File: src/rtl/stable_value_reporter_if.sv
// Handshake bundle between the stability-count source, the reporter and its consumer.
// The reporter binds to the slave modport; the driving/consuming side uses master.
interface stable_value_reporter_if #(
    parameter int DEPTH = 4
);
    localparam int LW = $clog2(DEPTH) + 1;

    logic [7:0]    in_val;
    logic [7:0]    in_cnt;
    logic [7:0]    out_data;
    logic          out_valid;
    logic          out_ready;
    logic [7:0]    drop_cnt;
    logic [LW-1:0] fifo_level;

    modport slave (
        input  in_val, in_cnt, out_ready,
        output out_data, out_valid, drop_cnt, fifo_level
    );

    modport master (
        output in_val, in_cnt, out_ready,
        input  out_data, out_valid, drop_cnt, fifo_level
    );
endinterface

File: src/rtl/stable_value_reporter.sv
// Turns a value plus its stability run length into "value settled" events,
// queued in a small FIFO and drained over a valid/ready handshake.
module stable_value_reporter #(
    parameter int STABLE_CNT = 3,
    parameter int DEPTH      = 4,
    parameter int DEDUP      = 1
) (
    input logic               clk,
    input logic               rst,
    stable_value_reporter_if.slave bus
);
    localparam int PW = $clog2(DEPTH);
    localparam int LW = PW + 1;

    typedef enum logic {ARM, WAIT_CHANGE} state_t;

    state_t        state_q, state_d;
    logic [7:0]    mem_q [DEPTH];
    logic [PW-1:0] rd_ptr_q, rd_ptr_d;
    logic [PW-1:0] wr_ptr_q, wr_ptr_d;
    logic [LW-1:0] level_q, level_d;
    logic [7:0]    drop_q, drop_d;
    logic [7:0]    last_q, last_d;
    logic          has_q, has_d;
    logic          stable_event;
    logic          suppress;
    logic          push;
    logic          pop;
    logic          full;
    logic          accept;

    // One event per run: fire on reaching the threshold, then wait for the count to restart.
    always_comb begin
        state_d      = state_q;
        stable_event = 1'b0;
        case (state_q)
            ARM: begin
                if (bus.in_cnt == 8'(STABLE_CNT)) begin
                    stable_event = 1'b1;
                    state_d      = WAIT_CHANGE;
                end
            end
            WAIT_CHANGE: begin
                if (bus.in_cnt == 8'd0) begin
                    state_d = ARM;
                end
            end
            default: state_d = ARM;
        endcase
    end

    always_comb begin
        suppress = (DEDUP != 0) && has_q && (bus.in_val == last_q);
        push     = stable_event && !suppress;
        pop      = (level_q != '0) && bus.out_ready;
        full     = (level_q == LW'(DEPTH));
        // A pop in the same cycle frees the slot, so a full FIFO can still accept.
        accept   = push && (!full || pop);

        rd_ptr_d = pop    ? rd_ptr_q + PW'(1) : rd_ptr_q;
        wr_ptr_d = accept ? wr_ptr_q + PW'(1) : wr_ptr_q;

        level_d = level_q;
        if (accept && !pop) begin
            level_d = level_q + LW'(1);
        end else if (!accept && pop) begin
            level_d = level_q - LW'(1);
        end

        drop_d = drop_q;
        if (push && !accept && (drop_q != 8'hFF)) begin
            drop_d = drop_q + 8'd1;
        end

        last_d = last_q;
        has_d  = has_q;
        if (push) begin
            last_d = bus.in_val;
            has_d  = 1'b1;
        end
    end

    always_ff @(posedge clk) begin
        if (rst) begin
            state_q  <= ARM;
            rd_ptr_q <= '0;
            wr_ptr_q <= '0;
            level_q  <= '0;
            drop_q   <= 8'd0;
            last_q   <= 8'd0;
            has_q    <= 1'b0;
        end else begin
            state_q  <= state_d;
            rd_ptr_q <= rd_ptr_d;
            wr_ptr_q <= wr_ptr_d;
            level_q  <= level_d;
            drop_q   <= drop_d;
            last_q   <= last_d;
            has_q    <= has_d;
        end
    end

    // Storage needs no reset; the head is masked whenever the FIFO is empty.
    always_ff @(posedge clk) begin
        if (!rst && accept) begin
            mem_q[wr_ptr_q] <= bus.in_val;
        end
    end

    assign bus.out_valid  = (level_q != '0);
    assign bus.out_data   = bus.out_valid ? mem_q[rd_ptr_q] : 8'h00;
    assign bus.drop_cnt   = drop_q;
    assign bus.fifo_level = level_q;
endmodule

File: src/flat_wrapper.sv
// flat-port wrapper written by rule: the top's interface ports become plain ports
module stable_value_reporter_flat 
#(
    parameter int STABLE_CNT = 3,
    parameter int DEPTH      = 4,
    parameter int DEDUP      = 1
)
  (clk, rst, bus_in_val, bus_in_cnt, bus_out_ready, bus_out_data, bus_out_valid, bus_drop_cnt, bus_fifo_level);
  stable_value_reporter_if #(.DEPTH(DEPTH)) bus_i ();
  input logic clk;
  input logic rst;
  input wire logic [$bits(bus_i.in_val)-1:0] bus_in_val;
  input wire logic [$bits(bus_i.in_cnt)-1:0] bus_in_cnt;
  input wire logic [$bits(bus_i.out_ready)-1:0] bus_out_ready;
  output wire logic [$bits(bus_i.out_data)-1:0] bus_out_data;
  output wire logic [$bits(bus_i.out_valid)-1:0] bus_out_valid;
  output wire logic [$bits(bus_i.drop_cnt)-1:0] bus_drop_cnt;
  output wire logic [$bits(bus_i.fifo_level)-1:0] bus_fifo_level;
  assign bus_i.in_val = bus_in_val;
  assign bus_i.in_cnt = bus_in_cnt;
  assign bus_i.out_ready = bus_out_ready;
  assign bus_out_data = bus_i.out_data;
  assign bus_out_valid = bus_i.out_valid;
  assign bus_drop_cnt = bus_i.drop_cnt;
  assign bus_fifo_level = bus_i.fifo_level;
  stable_value_reporter #(.STABLE_CNT(STABLE_CNT), .DEPTH(DEPTH), .DEDUP(DEDUP)) u_core (.clk(clk), .rst(rst), .bus(bus_i));
endmodule
File: config.mk
export PLATFORM = ihp-sg13g2
export DESIGN_NAME = stable_value_reporter_flat
export DESIGN_NICKNAME = d
export VERILOG_FILES = /design/src/rtl/stable_value_reporter_if.sv /design/src/rtl/stable_value_reporter.sv /design/src/flat_wrapper.sv
export SDC_FILE = /design/constraint.sdc
export NUM_CORES = 1
export LEC_CHECK = 0
export ABC_AREA = 1
export ABC_CLOCK_PERIOD_IN_PS = 1500
export BUFFER_PORTS_ARGS = -buffer_cell sg13g2_buf_4
export CAP_MARGIN = 20
export CORE_MARGIN = 20
export CORE_UTILIZATION = 35
export CTS_BUF_LIST = sg13g2_buf_16
export DETAILED_ROUTE_END_ITERATION = 10
export GPL_ROUTABILITY_DRIVEN = 0
export PLACE_DENSITY_LB_ADDON = 0.25
export SYNTH_ARGS = -nofsm -noshare
export SYNTH_HDL_FRONTEND = slang
export SYNTH_SLANG_ARGS = --single-unit
File: constraint.sdc
create_clock -name clk -period 1.5 [get_ports clk]
set_clock_uncertainty 0.05 [all_clocks]
set_input_delay 0.15 -clock clk [delete_from_list [all_inputs] [get_ports clk]]
set_output_delay 0.15 -clock clk [all_outputs]
set_load 0.005 [all_outputs]
Yosys cells after proc, flatten, opt, wreduce, memory -nomap -nowiden
Memory sizes are Yosys's and may differ from the RTL's. A register that Yosys moved wholly into a read port is not among the register bits.
Cells that the tools add are included.

word-level totals
  bits in registers = 25
  bits in writable memories = 32
  bits of input ports = 19
  output and inout port bits = 20
  word-level logic and storage cells = 47
  memories kept = 1

cells by class
  $add $sub $neg = 5
  eq/ne operators = 4
  multiplexer cells = 11
  bitwise operators = 1
  reductions and logical operators = 18

memory list
  memory        words  bits a word  rd ports  clocked after Yosys merged registers in  write ports  line                         text
  u_core.mem_q  4      8            1         1                                        1            stable_value_reporter.sv:18  logic [7:0] mem_q [DEPTH];

operator list
  operator                                              count
  logical AND 1 bit                                     9
  adder 8 x 1 -> 8 bit (second input constant)          1
  equality test 8 x 2 -> 1 bit (second input constant)  1
  equality test 8 bit                                   1
  zero test 8 bit                                       1
  two-way mux 8 bit                                     1
  != test 8 bit (second input constant)                 1
  two-way mux 3 bit                                     2
  zero test 1 bit                                       5
  two-way mux 1 bit                                     5
  adder 2 x 1 -> 2 bit (second input constant)          2
  two-way mux 2 bit                                     2
  adder 3 x 1 -> 3 bit (second input constant)          1
  equality test 3 bit (second input constant)           1
  nonzero test 3 bit                                    1
  subtractor 3 x 1 -> 3 bit (second input constant)     1
  case mux 1 bit (2 select lines)                       1
  nonzero test 2 bit                                    1
  logical OR 1 bit                                      1
  NOT 1 bit                                             1

Logic depth before layout (Yosys ltp)
  depth in word-level cells = 9
  mapped depth = 13
  depth with buffers taken out = 12

Worst setup path before layout
Ideal clock, no wire load.

  path kind = in2reg
  start point = input bus_in_cnt[6]
  end point = memory u_core.mem_q[3][1]
  library setup time = 0.127 ns
  arrival time = 1.071 ns
  data required time = 1.323 ns
  setup slack = 0.253 ns
  cell stages on the path = 11
  buffers on the path = 2
  cell sequence = nor2_2 > nand2_2 > nor3_2 > nand2_2 > a21oi_2 > nand2_2 > nor2_2 > nand3_1 > buf_4 > buf_16 > o21ai_1

on the way
  cells in the longest elaborated chain, start to end = 8

RTL lines
  what                                     line                          text
  start: declaration                       flat_wrapper.sv:13            input wire logic [$bits(bus_i.in_cnt)-1:0] bus_in_cnt;
  equality test 8 x 2 -> 1 bit             stable_value_reporter.sv:38   if (bus.in_cnt == 8'(STABLE_CNT)) begin
  two-way mux 1 bit                        stable_value_reporter.sv:38
  two-way mux 1 bit                        stable_value_reporter.sv:36   case (state_q)
  logical AND 1 bit                        stable_value_reporter.sv:54   push = stable_event && !suppress;
  logical AND 1 bit                        stable_value_reporter.sv:58   accept = push && (!full || pop);
  logical AND 1 bit                        stable_value_reporter.sv:105  if (!rst && accept) begin
  two-way mux 1 bit                        stable_value_reporter.sv:105
  two-way mux 1 bit (not written as such)  stable_value_reporter.sv:106  mem_q[wr_ptr_q] <= bus.in_val;
  end: declaration                         stable_value_reporter.sv:18

No other way between the ends.

Worst setup path after layout
  start point = register u_core.last_q[5]
  end point = memory u_core.mem_q[2][7]

on the way
  cells in the longest elaborated chain, start to end = 8

RTL lines
  what                                     line                          text
  start: declaration                       stable_value_reporter.sv:23   logic [7:0] last_q, last_d;
  start signal: assignment                 stable_value_reporter.sv:98   last_q <= last_d;
  equality test 8 bit                      stable_value_reporter.sv:53   suppress = (DEDUP != 0) && has_q && (bus.in_val == last_q);
  logical AND 1 bit                        stable_value_reporter.sv:53
  zero test 1 bit                          stable_value_reporter.sv:54
  logical AND 1 bit                        stable_value_reporter.sv:54
  logical AND 1 bit                        stable_value_reporter.sv:58
  logical AND 1 bit                        stable_value_reporter.sv:105
  two-way mux 1 bit                        stable_value_reporter.sv:105
  two-way mux 1 bit (not written as such)  stable_value_reporter.sv:106

No other way between the ends.

==> impl_metrics.json <==
{
  "area_growth_pct": 33.2,
  "tightest_slew_ps": 231,
  "yosysWarnings": 1,
  "setup-violations-final": 0,
  "core_area_um2": 15000,
  "hold_class": "in2reg",
  "outcome": "finished, violations left",
  "grt_first_pass_wirelength_mm": 16.0,
  "ys_seq_area_share_pct": 53.2,
  "grt_usage_pct": 5.31,
  "synth_area_um2": 5430,
  "netSwitchingFraction_pct": 19.5,
  "drive_gt1_share_pct": 16.6,
  "grt_pass1_vias": 2605,
  "cp.arrival_ps": 1340,
  "endpoint_kind": "flip-flop",
  "final_hold_viol_count": 0,
  "die_w_um": 165,
  "ys_seq_elements": 59,
  "violations": "max-fanout violations",
  "drt-total-wl_mm": 9.92,
  "p_sw_mw": 1.00,
  "grt_max_degree": 17,
  "path_class": "reg2reg",
  "clock_sinks": 59,
  "grt_overflow": 0,
  "critPathLaunchType": "flip-flop",
  "slew_viol_final": 0,
  "leakagePower_nw": 527,
  "fin_total_pwr_mw": 5.16,
  "drtAntennaViolNets": 0,
  "seqPwrFrac_pct": 44.1,
  "clkPwrFrac_pct": 43.4,
  "yosys.area.top_type": "dfrbpq_1",
  "crit_path_max_incr_delay_ps": 170,
  "nNetsFinal": 505,
  "antenna_found_initial": 0,
  "n_fill_cell": 916,
  "firstDrtPassIters": 4,
  "power_density_nw_per_um2": 713,
  "rows": 32,
  "cts_tree": "built",
  "synth.top_cell.area_share_pct": 53.2,
  "clock_path_buffers": 2,
  "synthCells": 355,
  "relSlewSlack_pct": 90.8,
  "io_buffers": 38,
  "finalSetupTns_ps": 0,
  "nWellTaps": 0,
  "synth_area_leaders": "dfrbpq_1 (53%), o21ai_1 (8.0%), nand2_1 (7.8%)",
  "die_area_um2": 27100,
  "antenna_cells": 0,
  "rsz0062_at_grt": "no",
  "critPathMaxFanout": 8,
  "clock.fmax_ghz": 0.759,
  "via_count": 2527,
  "dp_hpwl_mm": 7.72,
  "max_cap_viol_count": 0,
  "avgSynthCellArea_um2": 15.3,
  "intPower_mw": 4.15,
  "synth_commonest_cells": "dfrbpq_1 (59), nand2_1 (58), o21ai_1 (48)",
  "fp.dieH_um": 165,
  "cp_cell_sequence": "inv_1, nand2_1, nand2_1, nor2_1, nor2b_1, a21oi_2, nand2_2, nor2_2, nand3_1, buf_1, o21ai_1",
  "vdd_drop_max_v": 0.0133,
  "synth_cell_type_count": 23,
  "io_pins": 39,
  "fin_crit_ps": 1320,
  "wire_per_inst_um": 20.3,
  "crit_slowest_cell": "buf_1",
  "synth_ff_type": "dfrbpq_1",
  "crit_family": "simple AND/OR/NAND/NOR gates",
  "cp_common_cell": "nand2_1",
  "path_clk_slew_ps": 20,
  "cts-buffers-inserted": 17,
  "cts_root_buf": "buf_16",
  "drtIter0Drc": 79,
  "p_comb_share_pct": 12.5,
  "start_util_pct": 36.1,
  "drv_fanout": 1,
  "clk_latency_ps": 210,
  "cp.buffers_inverters": 2,
  "route.detailed.drc": 0,
  "htreeDepth": 4,
  "fin_crit_sh_pct": 87.9,
  "avgViaCountPerCell": 5.17,
  "worstPathRequired_ps": 1520,
  "yosysMostFrequentCell": "dfrbpq_1"
}
## registers in the layout (all words and copies together), names as in the netlist, named ones only
signal / flops
u_core.rd_ptr_q: 2
u_core.has_q: 1
u_core.bus.fifo_level: 3
u_core.last_q: 8
u_core.mem_q: 32
u_core.wr_ptr_q: 2
u_core.state_q: 1
u_core.bus.drop_cnt: 8
## kinds of logic (layout without fill, tap and decap cells)
logic type,Yosys count,after routing,share of synthesized area [%]
AOI/OAI and AO/OA,84,84,14.1
and+or+nand+nor,151,151,22.9
DFF,59,59,53.2
xor gates and xnor gates,5,5,1.34
buffers and inverters,55,131,8.32
other,1,59,0.134
## power groups by stage
| stage | Combinational [mW] | Sequential [mW] | Clock, mW |
|---|---|---|---|
| floorplan | 0.361 | 2.28 | 0 |
| global placement | 0.645 | 2.29 | 0 |
| detailed placement | 0.648 | 2.29 | 0 |
| CTS | 0.654 | 2.27 | 2.27 |
| global route | 0.724 | 2.28 | 2.33 |
| finish | 0.647 | 2.27 | 2.24 |
## what timing repair did
item,CTS,global route
setup buffers,0,2
hold buffers,0,0
gates resized for setup,0,5
setup endpoints to repair,0,10
## cell usage in the layout (no fill, tap or decap), types with 13 or more instances in the layout
cell / count
nand2_1: 55
buf_4: 39
nor2_1: 25
tiehi: 59
o21ai_1: 48
inv_1: 40
buf_1: 26
nand2b_1: 17
dfrbpq_1: 59
nand3_1: 19
nor3_1: 13
a21oi_1: 35
buf_16: 17
## metal layers
layer,global-route usage (%),wire length (um)
Metal3,9.33,4760
Metal2,12.2,5010
Metal5,0,0
Metal4,0,156
## through the flow
step / instances / cell area, um^2 / setup WS (ps) / hold slack, ps / util [%]
finish: 489 / 7230 / 182 / 70.7 / 48.1
CTS: 487 / 7190 / 68.0 / 54.9 / 47.8
global route: 489 / 7230 / 16.0 / 56.8 / 48.1
detailed placement: 465 / 6400 / 79.3 / 229 / 42.5
global placement: 465 / 6400 / 88.1 / 226 / 42.5
floorplan: 413 / 5850 / 253 / 215 / -
## final timing paths
path | startpoint | end | slack [ps] | depth (start not counted)
worst max register to register | u_core.last_q[5]$_SDFFE_PP0P_ | u_core.mem_q[2][7]$_DFFE_PP_ | 180 | 11
worst max-delay path | u_core.last_q[5]$_SDFFE_PP0P_ | u_core.mem_q[2][7]$_DFFE_PP_ | 180 | 11
worst min register to register | u_core.mem_q[2][0]$_DFFE_PP_ | u_core.mem_q[2][0]$_DFFE_PP_ | 230 | 2
worst min-delay path | rst | flip-flop | 70 | 2
## area by class of cell
cell class	instances	area (um^2)	share of cell area [%]
Sequential cell	59	2890	40.0
Timing Repair Buffer	69	791	10.9
Clock inverter	5	27.2	0.376
Multi-Input combinational cell	240	2100	29.0
Clock buffer	17	771	10.7
Tie cell	59	428	5.92
Inverter	40	227	3.14
Note: power is estimated with default switching activity, not from simulation.
